`src/rtl/mul_share_arb.sv`:
```
// Round-robin arbiter sharing one sequential Q10 multiplier among N_REQ requesters,
// with a per-transaction watchdog that aborts a hung multiplier.
module mul_share_arb #(
    parameter int unsigned N_REQ   = 4,
    parameter int unsigned DW      = 12,
    parameter int unsigned TIMEOUT = 24
) (
    input  logic                  clk,
    input  logic                  rst_n,
    input  logic [N_REQ-1:0]      req_i,
    input  logic [N_REQ*DW-1:0]   a_i,
    input  logic [N_REQ*DW-1:0]   b_i,
    output logic [N_REQ-1:0]      ack_o,
    output logic [DW-1:0]         result_o,
    output logic                  timeout_err_o,
    output logic                  busy_o,
    output logic                  mul_start_o,
    output logic [DW-1:0]         mul_a_o,
    output logic [DW-1:0]         mul_b_o,
    input  logic [DW-1:0]         mul_y_i,
    input  logic                  mul_done_i
);

    localparam int unsigned GW = (N_REQ > 1) ? $clog2(N_REQ) : 1;
    localparam int unsigned CW = 8;

    typedef enum logic [1:0] {
        S_IDLE    = 2'd0,
        S_LAUNCH  = 2'd1,
        S_WAIT    = 2'd2,
        S_DELIVER = 2'd3
    } state_t;

    state_t             state_q;
    logic [GW-1:0]      grant_q;
    logic [GW-1:0]      last_grant_q;
    logic [CW-1:0]      cnt_q;
    logic [N_REQ-1:0]   ack_q;
    logic [DW-1:0]      result_q;
    logic               timeout_err_q;
    logic               busy_q;
    logic               mul_start_q;
    logic [DW-1:0]      mul_a_q;
    logic [DW-1:0]      mul_b_q;

    logic               pick_valid_c;
    logic [GW-1:0]      pick_idx_c;

    // First pending request searching upward from the one after the last grant.
    always_comb begin
        pick_valid_c = 1'b0;
        pick_idx_c   = '0;
        for (int unsigned i = 1; i <= N_REQ; i++) begin
            int unsigned cand;
            cand = (32'(last_grant_q) + i) % N_REQ;
            if (!pick_valid_c && req_i[GW'(cand)]) begin
                pick_valid_c = 1'b1;
                pick_idx_c   = GW'(cand);
            end
        end
    end

    always_ff @(posedge clk or negedge rst_n) begin
        if (!rst_n) begin
            state_q       <= S_IDLE;
            grant_q       <= '0;
            last_grant_q  <= GW'(N_REQ - 1);
            cnt_q         <= '0;
            ack_q         <= '0;
            result_q      <= '0;
            timeout_err_q <= 1'b0;
            busy_q        <= 1'b0;
            mul_start_q   <= 1'b0;
            mul_a_q       <= '0;
            mul_b_q       <= '0;
        end else begin
            mul_start_q   <= 1'b0;
            ack_q         <= '0;
            timeout_err_q <= 1'b0;
            case (state_q)
                S_IDLE: begin
                    if (pick_valid_c) begin
                        grant_q     <= pick_idx_c;
                        mul_a_q     <= a_i[32'(pick_idx_c)*DW +: DW];
                        mul_b_q     <= b_i[32'(pick_idx_c)*DW +: DW];
                        mul_start_q <= 1'b1;
                        busy_q      <= 1'b1;
                        state_q     <= S_LAUNCH;
                    end
                end
                S_LAUNCH: begin
                    cnt_q   <= '0;
                    state_q <= S_WAIT;
                end
                S_WAIT: begin
                    cnt_q <= cnt_q + CW'(1);
                    // A done arriving on the last watchdog cycle still counts as success.
                    if (mul_done_i) begin
                        result_q <= mul_y_i;
                        ack_q    <= N_REQ'(1) << grant_q;
                        state_q  <= S_DELIVER;
                    end else if (cnt_q == CW'(TIMEOUT - 1)) begin
                        result_q      <= '0;
                        timeout_err_q <= 1'b1;
                        ack_q         <= N_REQ'(1) << grant_q;
                        state_q       <= S_DELIVER;
                    end
                end
                S_DELIVER: begin
                    last_grant_q <= grant_q;
                    busy_q       <= 1'b0;
                    state_q      <= S_IDLE;
                end
                default: state_q <= S_IDLE;
            endcase
        end
    end

    assign ack_o         = ack_q;
    assign result_o      = result_q;
    assign timeout_err_o = timeout_err_q;
    assign busy_o        = busy_q;
    assign mul_start_o   = mul_start_q;
    assign mul_a_o       = mul_a_q;
    assign mul_b_o       = mul_b_q;

endmodule

```
`config.mk`:
```
export PLATFORM = asap7
export DESIGN_NAME = mul_share_arb
export DESIGN_NICKNAME = d
export VERILOG_FILES = /design/src/rtl/mul_share_arb.sv
export SDC_FILE = /design/constraint.sdc
export NUM_CORES = 1
export LEC_CHECK = 0
export BUFFER_PORTS_ARGS = -buffer_cell BUFx2_ASAP7_75t_R
export CELL_PAD_IN_SITES_DETAIL_PLACEMENT = 1
export CELL_PAD_IN_SITES_GLOBAL_PLACEMENT = 1
export CORE_UTILIZATION = 38
export CORNER = BC
export DETAILED_ROUTE_END_ITERATION = 12
export PLACE_DENSITY_LB_ADDON = 0.25
export SETUP_SLACK_MARGIN = 2.0
export SYNTH_ARGS = -nofsm -noshare
export SYNTH_HDL_FRONTEND = slang
export SYNTH_SLANG_ARGS = --single-unit
```
`constraint.sdc`:
```
# times in ps, capacitances in fF
create_clock -name clk -period 265 [get_ports clk]
set_input_delay 13.25 -clock clk [delete_from_list [all_inputs] [get_ports clk]]
set_output_delay 13.25 -clock clk [all_outputs]
set_load 0.5 [all_outputs]
```
==> run metrics, run 1 <==
status finished clean; PnR worst setup slack ~25 ps; CTS Buf Count 9; Final setup viols 0; r2r setup slk 25 ps; Vias roughly 4500; cells on worst reg2reg path 8; Clock Sinks 57; pre-CTS setup slack 42.0 ps; Total Wirelength about 1400 um; dpl hpwl 981 um; initial DRC count 102; Core Area 129 sq um; fmax 4.16 GHz; Syn Area/Cell 0.136 sq um; VDD IR max 6.86 mV; Clock Path Buffers 2; count of final hold-check violations 0; post-synthesis cell area roughly 50 sq um; final non-filler cell total ~740; most common cell in the netlist INVx1; Arr. time, crit path 273 ps; Primary FF master, synth DFFASRHQNx1; Antenna Nets Post-Route 0; first-pass GRT wire length 2230 um; reg2reg end mul_a_o[9]$_DFFE_PN0P_; 1st-pass router iterations 3; max-cap violations 0; top cells by area, synth DFFASRHQNx1 (43%), AND2x2 (9.6%), AO21x1 (8.1%); cts repair resizes 0; Final min period roughly 240 ps; sequential area share after synthesis 0.432; Initial Utilization 0.387; share of the synthesized area in the top cell type 0.432; Slew Viols, Final 0; GR Util M4 0.0556; Syn-to-layout area delta 44.0%; vias in the first global route 4761; static leakage power approximately 37 nW; grt M3 use 0.193; H-tree levels 3; largest net degree at the start of global routing 41; WP data required 297 ps; critical path endpoint category flop; global-route usage over all layers 0.0966; drt drc 0; chip width approximately 13 um; Core Util, Final 0.557; Root Buffer BUFx4; hold_buf cts 71; Max-Slew Margin vs Limit 0.572; Gate Count Post-Synth ~370; GR peak layer M3; DP Cell Count roughly 650; ratio of cells with drive above 1 in the final layout 0.540; worst min-delay path category primary input to asynchronous set/reset pin; vias per inst 6.13; ratio of final minimum period to clock period 0.907; clk_skew 3.02 ps; Worst setup SP type flop; # diodes 0; unrepaired setup endpoints after global routing no; Sequential Power Share 0.286; I/O Buffers ~160; # rows 42; Power per Cell Area 27300 nW/um^2; Pint 0.00126 W; R2R Path Start last_grant_q[0]$_DFFE_PN1P_; Die ar. 181 sq um; Sw Share 0.360; largest area contributor in the netlist DFFASRHQNx1; Synth warnings 1; NetSw 0.000706 W; grt ovf 0; setup_tns 0 ps; clock power share 0.135; CTS tree built; grt M2 use 0.181; setup repair bufs after CTS 0; Yosys cell types 26; global placement routability congestion about 0.57; fin nets between 700 and 800; Clock transition at path regs between 15 and 20 ps; worst skew pair latency 46 ps; top post-synthesis cells by count INVx1 (63), DFFASRHQNx1 (57), AND2x2 (55); FF+latch count, synth 57; die span in y 13.5 um; Design Power approximately 0.0020 W; beginning of the critical path last_grant_q[0]$_DFFE_PN1P_; ys async rst share 1.00; Top Ports 158; wire per inst roughly 1.9 um; worst setup path category flop to flop; CP Max Fanout 38; Gate power share 0.580; measured slew at the worst slew-check pin 137 ps
==> worst max-delay path by stage <==
stage | endpoint | slack, ps | cells after the start
final | mul_a_o[9]$_DFFE_PN0P_ | 25 | 8
after global routing | mul_a_o[9]$_DFFE_PN0P_ | 18 | 8
after CTS | mul_a_o[9]$_DFFE_PN0P_ | 28 | 8
after detailed placement | mul_a_o[4]$_DFFE_PN0P_ | 42 | 7
after global placement | mul_a_o[3]$_DFFE_PN0P_ | 49 | 7
after floorplan | mul_a_o[10]$_DFFE_PN0P_ | 73 | 7
==> cell type report <==
class                   instances  area (sq um)
fillers                      1034          57.2
multi-input cells             224          23.5
flip-flops and latches         57          21.6
repair buffers                237          17.5
inverters                      63          2.76
tie cells                      57          2.49
well taps                      84          2.45
clock buffers                  12          1.40
clock inverters                 4         0.306
==> power by group through the flow <==
stage               clock network (W)  registers, W  logic [W]
global placement                    0      0.000565    0.00103
floorplan                           0      0.000556   0.000838
CTS                          0.000267      0.000561    0.00114
finish                       0.000264      0.000560    0.00114
global route                 0.000276      0.000569    0.00120
detailed placement                  0      0.000568    0.00104
==> registers in the layout, summed over array words and instances (netlist names), 2 cells and up <==
register / count
ack_o: 4
cnt_q: 8
grant_q: 2
last_grant_q: 2
mul_a_o: 12
mul_b_o: 12
result_o: 12
state_q: 2
==> critical path: stages (launching register included) <==
cell         delay (ps)
DFFASRHQNx1          55
NAND2x1              16
OA211x2              23
OA21x2               27
BUFx6f               28
AND2x2               22
AO21x1               11
AO221x1              21
BUFx2                14
==> per-layer routing <==
layer	wire length (um)	vias to the layer above
M1	-	1752
M5	88	0
M6	0	0
M4	171	91
M7	0	-
M2	465	2408
M3	654	276
==> cells in the final DEF, fill, tap and decap left out <==
master and count:
AO21x1 46, NOR2x1 7, OR5x1 1, INVx3 3, AND5x1 1, BUFx6f 1
OR3x1 7, AO221x1 24, OA21x2 21, AND4x1 2, BUFx8 1, DFFASRHQNx1 57
INVx4 1, BUFx12 1, BUFx3 8, AO32x1 15, OA211x2 3, OAI21x1 5
XNOR2x2 1, AOI21x1 2, AND3x1 8, AOI221x1 1, BUFx4 9, NAND2x1 4
INVx1 63, AND2x2 55, AND2x4 20, OR4x1 1, BUFx2 229, TIEHIx1 57
==> per-stage QoR <==
stage | hold slack, ps | area [sq um]
floorplan | -12.5 | 52.4
CTS | 1.35 | 72.0
finish | 2.27 | 72.0
global route | 2.76 | 72.0
detailed placement | 30.6 | 65.1
global placement | 30.5 | 65.1
==> cell families after synthesis <==
| kind of cell | Yosys count | share of synthesized area |
|---|---|---|
| compound gates | 117 | 0.256 |
| flops | 57 | 0.432 |
| other cells | 1 | 0.000875 |
| buf+inv | 85 | 0.0966 |
| xor+xnor | 1 | 0.00321 |
| simple gates | 106 | 0.211 |
Power figures use the tool's default switching activity.
==> run 2: changes to the inputs <==
CORE_ASPECT_RATIO = 1.25   (was default)
==> run 2 against run 1 <==
Effect of this change:
- design area rose by 1.1%
- non-clock buffer count rose by 3
- wire length grew 2.4%
- fmax up 0.22%
- power is 1.8% higher
- cell count rose by 1.8%
- largest cell class unchanged
- largest power group unchanged
- highest routed layer unchanged
==> run metrics, run 2 (synthesis gave the netlist of run 1 again) <==
status finished clean; measured slew at the worst slew-check pin 156 ps (+19.3 ps); NetSw 0.000712 W (+0.95%); first-pass GRT wire length 2270 um (+1.7%); CP Max Fanout 20 (-47%); Arr. time, crit path 273 ps (about the same); grt ovf 0 (unchanged); ratio of cells with drive above 1 in the final layout 0.542 (+0.00210); Worst setup SP type flop; area of the multi-input gates 23.5 sq um (unchanged); Power per Cell Area 27500 nW/um^2 (+0.73%); clk_skew 2.81 ps (-0.207 ps); Antenna Nets Post-Route 0 (unchanged); chip width 12.3 um (-9.0%); Initial Utilization 0.386 (-0.000914); pre-CTS setup slack 44.4 ps (+2.47 ps); clock power share 0.141 (+0.006); WP data required 298 ps (about the same); fmax 4.17 GHz (+0.22%); fin nets 767 (+0.39%); global-route usage over all layers 0.0962 (-0.000346); CTS Buf Count 9 (unchanged); beginning of the critical path last_grant_q[0]$_DFFE_PN1P_; cts repair resizes 0 (unchanged); Max-Slew Margin vs Limit 0.512 (-0.0604); Final min period 240 ps (-0.536 ps); # diodes 0 (unchanged); Clock Sinks 57 (unchanged); Slew Viols, Final 0 (unchanged); Vias 4562 (+0.77%); Gate power share 0.580 (about the same); R2R Path Start last_grant_q[0]$_DFFE_PN1P_; Clock Path Buffers 2 (unchanged); initial DRC count 108 (+5.9%); wire per inst 1.88 um (+0.62%); largest net degree at the start of global routing 45 (+9.8%); H-tree levels 3 (unchanged); worst skew pair latency 45 ps (about the same); worst min-delay path category primary input to asynchronous set/reset pin; DP Cell Count 664 (+2.0%); die span in y 14.8 um (+10%); dpl hpwl 988 um (+0.69%); Register Area 21.6 sq um (unchanged); ratio of final minimum period to clock period 0.905 (-0.00202); Sequential Power Share 0.279 (-0.007); Top Ports 158 (unchanged); vias per inst 6.07 (-0.97%); # rows 47 (+12%); critical path endpoint category flop; 1st-pass router iterations 4 (+1); VDD IR max 9.64 mV (+41%); PnR worst setup slack 25.2 ps (+0.536 ps); Total Wirelength 1410 um (+2.4%); final non-filler cell total 751 (+1.8%); Root Buffer BUFx4; unrepaired setup endpoints after global routing no; most common cell after layout, fill and taps aside BUFx2; most frequent cells in the layout BUFx2 (229), INVx1 (63), DFFASRHQNx1 (57), TIEHIx1 (57), AND2x2 (55); Clock transition at path regs 15 ps (about the same); Die ar. 182 sq um (+0.17%); max-cap violations 0 (unchanged); vias in the first global route 4779 (+0.38%); drt drc 0 (unchanged); setup_tns 0 ps (unchanged); Sw Share 0.356 (-0.00316); Final setup viols 0 (unchanged); CTS tree built; Pint 0.00129 W (+2.4%); # fillers 1039 (+0.48%); global placement routability congestion 0.533 (-7.1%); I/O Buffers 157 (unchanged); static leakage power 37.6 nW (+1.3%); worst setup path category flop to flop; Core Area 130 sq um (+0.24%); Syn-to-layout area delta 45.6%; count of final hold-check violations 0 (unchanged)
[run 2: changes by cell type in the layout (fill, tap and decap cells not counted)]
cell / change
INVx3: -2
BUFx8: +1
BUFx6f: +2
INVx5: +1
BUFx3: +1
[run 2: path summary, 6_finish.rpt]
path	to	slack [ps]	depth (start not counted)
setup / recovery	mul_b_o[8]$_DFFE_PN0P_	25	8
hold / removal	result_o[8]$_DFFE_PN0P_	3	2
setup reg to reg	mul_b_o[8]$_DFFE_PN0P_	25	8
hold reg to reg	busy_o$_DFFE_PN0P_	39	1
max in group asynchronous	mul_b_o[1]$_DFFE_PN0P_	179	3
min in group clk	mul_a_o[8]$_DFFE_PN0P_	6	4
[run 2: timing repair]
| action | CTS | global route |
|---|---|---|
| hold buffers | 71 | 0 |
| setup buffers | 0 | 0 |
| endpoints found under the hold margin | 68 | 0 |
[run 2: area by class of cell]
| cell class | count | area share |
|---|---|---|
| clock inverter | 3 | 0.00361 |
| sequential | 57 | 0.297 |
| inverter | 63 | 0.0379 |
| tie | 57 | 0.0343 |
| timing repair buffer | 240 | 0.245 |
| clock buffer | 13 | 0.0216 |
| tap | 94 | 0.0377 |
| multi-input combinational | 224 | 0.323 |
[run 2: metal layers]
metal | track usage | vias up | wire length (um)
M7 | 0 | - | 0
M6 | 0 | 0 | 0
M5 | 0.0432 | 0 | 85
M4 | 0.0541 | 85 | 177
M3 | 0.196 | 283 | 691
M2 | 0.179 | 2436 | 456
M1 | - | 1758 | -
[run 2: power groups by stage]
stage	Combinational [W]	Clock [W]	Sequential [W]
2_1_floorplan	0.000838	0	0.000556
3_3_place_gp	0.00105	0	0.000562
3_5_place_dp	0.00106	0	0.000566
4_1_cts	0.00116	0.000283	0.000558
5_1_grt	0.00122	0.000294	0.000565
6_report	0.00116	0.000281	0.000558
[run 2: worst max-delay path: stages, from the launching register on]
cell         delay (ps)
DFFASRHQNx1          55
NAND2x1              15
OA211x2              23
OA21x2               36
BUFx6f               26
AND2x2               19
AO21x1               11
AO221x1              21
BUFx2                14
[run 2: through the flow]
stage                      util  hold WS (ps)  total power [W]  area [sq um]
final                     0.562          3.38          0.00200          72.8
after global routing      0.562          3.97          0.00208          72.8
after CTS                 0.562          4.43          0.00200          72.8
after detailed placement  0.508          30.4          0.00162          65.8
after global placement    0.508          30.4          0.00161          65.8
after floorplan               -         -12.5          0.00139          52.4
==> run 3: changes to the inputs <==
ABC_AREA = 1   (was default)
BUFFER_PORTS_ARGS = default   (was -buffer_cell BUFx2_ASAP7_75t_R)
CORE_UTILIZATION = 49   (was 38)
DONT_BUFFER_PORTS = 1   (was default)
==> run 3 against run 2 <==
Effect of this change:
- the run now ends with negative setup slack unresolved
- hold slack lost 2.8 ps
- die area hardly changed
- utilization rose by 16 points
- combinational power grew 120%
- sequential power is 11% higher
- synthesized cell count rose by 40%
- sequential share of layout area is 6.5 points lower
- global-route usage increased by 2.8 points
- cell count rose by 24%
==> run metrics, run 3 <==
grt ovf 0 (unchanged); cells on worst reg2reg path 14 (+6); die span in y 14.8 um (about the same); global placement routability congestion 0.556 (+4.3%); Max-Slew Margin vs Limit 0.360 (-0.152); Worst setup SP type flop; top cells by area, synth DFFASRHQNx1 (34%), AOI21x1 (13%), NOR2x1 (9.1%); Final min period 279 ps (+39.0 ps); FF+latch count, synth 57 (unchanged); vias per inst 7.05 (+16%); Gate Count Post-Synth 514 (+40%); vias in the first global route 5486 (+15%); most common cell in the netlist INVx1; Root Buffer BUFx4; I/O Buffers 0 (-100%); Final setup viols 25 (+25); worst setup path category flop to flop; Hold WS 0.552 ps (-2.83 ps); Slew Viols, Final 0 (unchanged); ratio of final minimum period to clock period 1.05 (+0.147); measured slew at the worst slew-check pin 205 ps (+48.7 ps); CTS Buf Count 9 (unchanged); Syn-to-layout area delta 44.6%; DP Cell Count 651 (-2.0%); dpl hpwl 1110 um (+12%); Arr. time, crit path 315 ps (+42 ps); slowest stage cell, crit path DFFASRHQNx1; # fillers 1111 (+6.9%); Syn Area/Cell 0.125 sq um (-8.0%); WP data required 301 ps (+3 ps); Clock Sinks 57 (unchanged); R2R Path Start last_grant_q[0]$_DFFE_PN1P_; static leakage power 52.3 nW (+39%); fin nets 947 (+23%); ys async rst share 1.00 (unchanged); failing checks negative setup slack; critical path endpoint category flop; worst skew pair latency 49 ps (+3 ps); max-cap violations 0 (unchanged); Clock transition at path regs 18 ps (+3 ps); max incr delay on CP 47 ps (-8 ps); WHS Endpoint mul_b_o[11]$_DFFE_PN0P_; dpl cell area 69.0 sq um (+4.9%); sequential area share after synthesis 0.336 (-0.0968); Synth warnings 1 (unchanged); final non-filler cell total 931 (+24%); 1st-pass router iterations 4 (unchanged); hold path depth 6; # rows 47 (unchanged); # diodes 0 (unchanged); CP Max Fanout 9 (-55%); Total Wirelength 2690 um (+91%); drt drc 0 (unchanged); unrepaired setup endpoints after global routing yes; ratio of cells with drive above 1 in the final layout 0.444 (-0.0974); Vias 6566 (+44%); fmax 3.59 GHz (-14%); Power per Cell Area 36900 nW/um^2 (+34%); Die ar. 181 sq um (about the same); chip width 12.3 um (about the same); Initial Utilization 0.497 (+0.111); H-tree levels 3 (unchanged); Clock Path Buffers 2 (unchanged); Critical Path, Cell by Cell BUFx3 > INVx5 > NAND2x1 > AOI21x1 > NOR2x1 > INVx1 > NOR2x1 > BUFx3 > AOI21x1 > NAND3x1 > BUFx6f > NOR2x1 > AOI21x1 > NAND2x2; Core Area 130 sq um (unchanged); reg2reg end mul_a_o[1]$_DFFE_PN0P_; top post-synthesis cells by count INVx1 (86), AOI21x1 (73), NOR2x1 (67); global-route usage over all layers 0.125 (+0.0283); initial DRC count 158 (+46%); worst min-delay path category primary input to flop; most frequent cells in the layout BUFx2 (231), INVx1 (85), AOI21x1 (73); Top Ports 158 (unchanged); most common cell after layout, fill and taps aside BUFx2; VDD IR max 18.3 mV (+90%); hold_sp b_i[47]; Primary FF master, synth DFFASRHQNx1; PnR worst setup slack -13.8 ps (-39.0 ps); count of final hold-check violations 0 (unchanged); largest area contributor in the netlist DFFASRHQNx1; post-synthesis cell area 64.4 sq um (+29%); clk_skew 4.03 ps (+1.22 ps); CTS tree built; largest net degree at the start of global routing 58 (+29%); status finished, violations left; r2r setup slk -14 ps (-39 ps); wire per inst 2.89 um (+54%); Antenna Nets Post-Route 0 (unchanged); first-pass GRT wire length 2810 um (+23%); design area 93.1 sq um (+28%); share of the synthesized area in the top cell type 0.336 (-0.0968); Yosys cell types 27 (+3.8%)
-- run 3: cell types whose count changed after synthesis, sizes merged, moves of 24 or more --
cell / change
AND2: -71
INV: +24
AOI21: +71
NOR2: +61
NAND2: +54
AO221: -24
OR2: +31
-- run 3: what timing repair did --
item | CTS | global route
resized for setup | 0 | 50
gates cloned | 0 | 7
hold buffers | 135 | 97
pin swaps | 0 | 34
setup buffers | 3 | 23
endpoints found under the hold margin | 98 | 24
setup endpoints to repair | 25 | 24
-- run 3: cells by family (layout without fill, tap and decap cells) --
group	Yosys count	count (layout)	synth area share
and+or+nand+nor	205	206	0.328
AOI/OAI and AO/OA	131	131	0.221
buffers and inverters	117	383	0.107
DFF	57	57	0.336
xor gates and xnor gates	3	3	0.00770
other	1	57	0.000680
-- run 3: cell type report --
class,count,area (sq um),area share
Clock inverter,7,0.846,0.00909
Clock buffer,9,0.919,0.00987
Timing Repair Buffer,280,23.8,0.255
Inverter,87,3.88,0.0417
Multi-Input combinational cell,340,36.8,0.396
Tie cell,57,2.49,0.0268
Sequential cell,57,21.6,0.232
Tap cell,94,2.74,0.0295
-- run 3: worst max path at each step --
| stage | startpoint | slack [ps] | cells past startpoint | end |
|---|---|---|---|---|
| floorplan | last_grant_q[0]$_DFFE_PN1P_ | 13 | 13 | mul_a_o[10]$_DFFE_PN0P_ |
| global placement | last_grant_q[0]$_DFFE_PN1P_ | -0.8 | 11 | mul_a_o[4]$_DFFE_PN0P_ |
| detailed placement | last_grant_q[0]$_DFFE_PN1P_ | -6 | 11 | mul_b_o[3]$_DFFE_PN0P_ |
| CTS | last_grant_q[0]$_DFFE_PN1P_ | 5 | 12 | mul_b_o[5]$_DFFE_PN0P_ |
| global route | last_grant_q[0]$_DFFE_PN1P_ | -19 | 14 | mul_b_o[5]$_DFFE_PN0P_ |
| finish | last_grant_q[0]$_DFFE_PN1P_ | -14 | 14 | mul_a_o[1]$_DFFE_PN0P_ |
-- run 3: power breakdown --
part	leakage [nW]	total [W]	switching (W)	internal [W]
Combinational	44.7	0.00255	0.00146	0.00109
Sequential	6.46	0.000622	0.000109	0.000513
Clock	1.17	0.000259	0.000159	0.0000996
Total	52.3	0.00343	0.00173	0.00170
-- run 3: stage by stage --
stage / util / TNS, ps / setup WS (ps) / power (W)
floorplan: - / 0 / 13.4 / 0.00234
global placement: 0.533 / -2.69 / -0.789 / 0.00249
detailed placement: 0.533 / -100 / -6.31 / 0.00252
CTS: 0.624 / 0 / 4.66 / 0.00288
global route: 0.719 / -361 / -18.8 / 0.00350
finish: 0.719 / -228 / -13.8 / 0.00343
-- run 3: worst max-delay path, delay by kind of cell (launching register included) --
kind                   cells  cell delay (ps)
buffers and inverters      5               86
and+or+nand+nor            6               80
DFF                        1               47
AOI/OAI and AO/OA          3               45
-- run 3: per-layer routing --
metal / vias up / wire, um / GRT usage
M3: 727 / 1380 / 0.279
M2: 3497 / 770 / 0.232
M1: 2183 / - / -
M7: - / 0 / 0
M6: 0 / 0 / 0
M5: 2 / 180 / 0.0494
M4: 157 / 364 / 0.0436
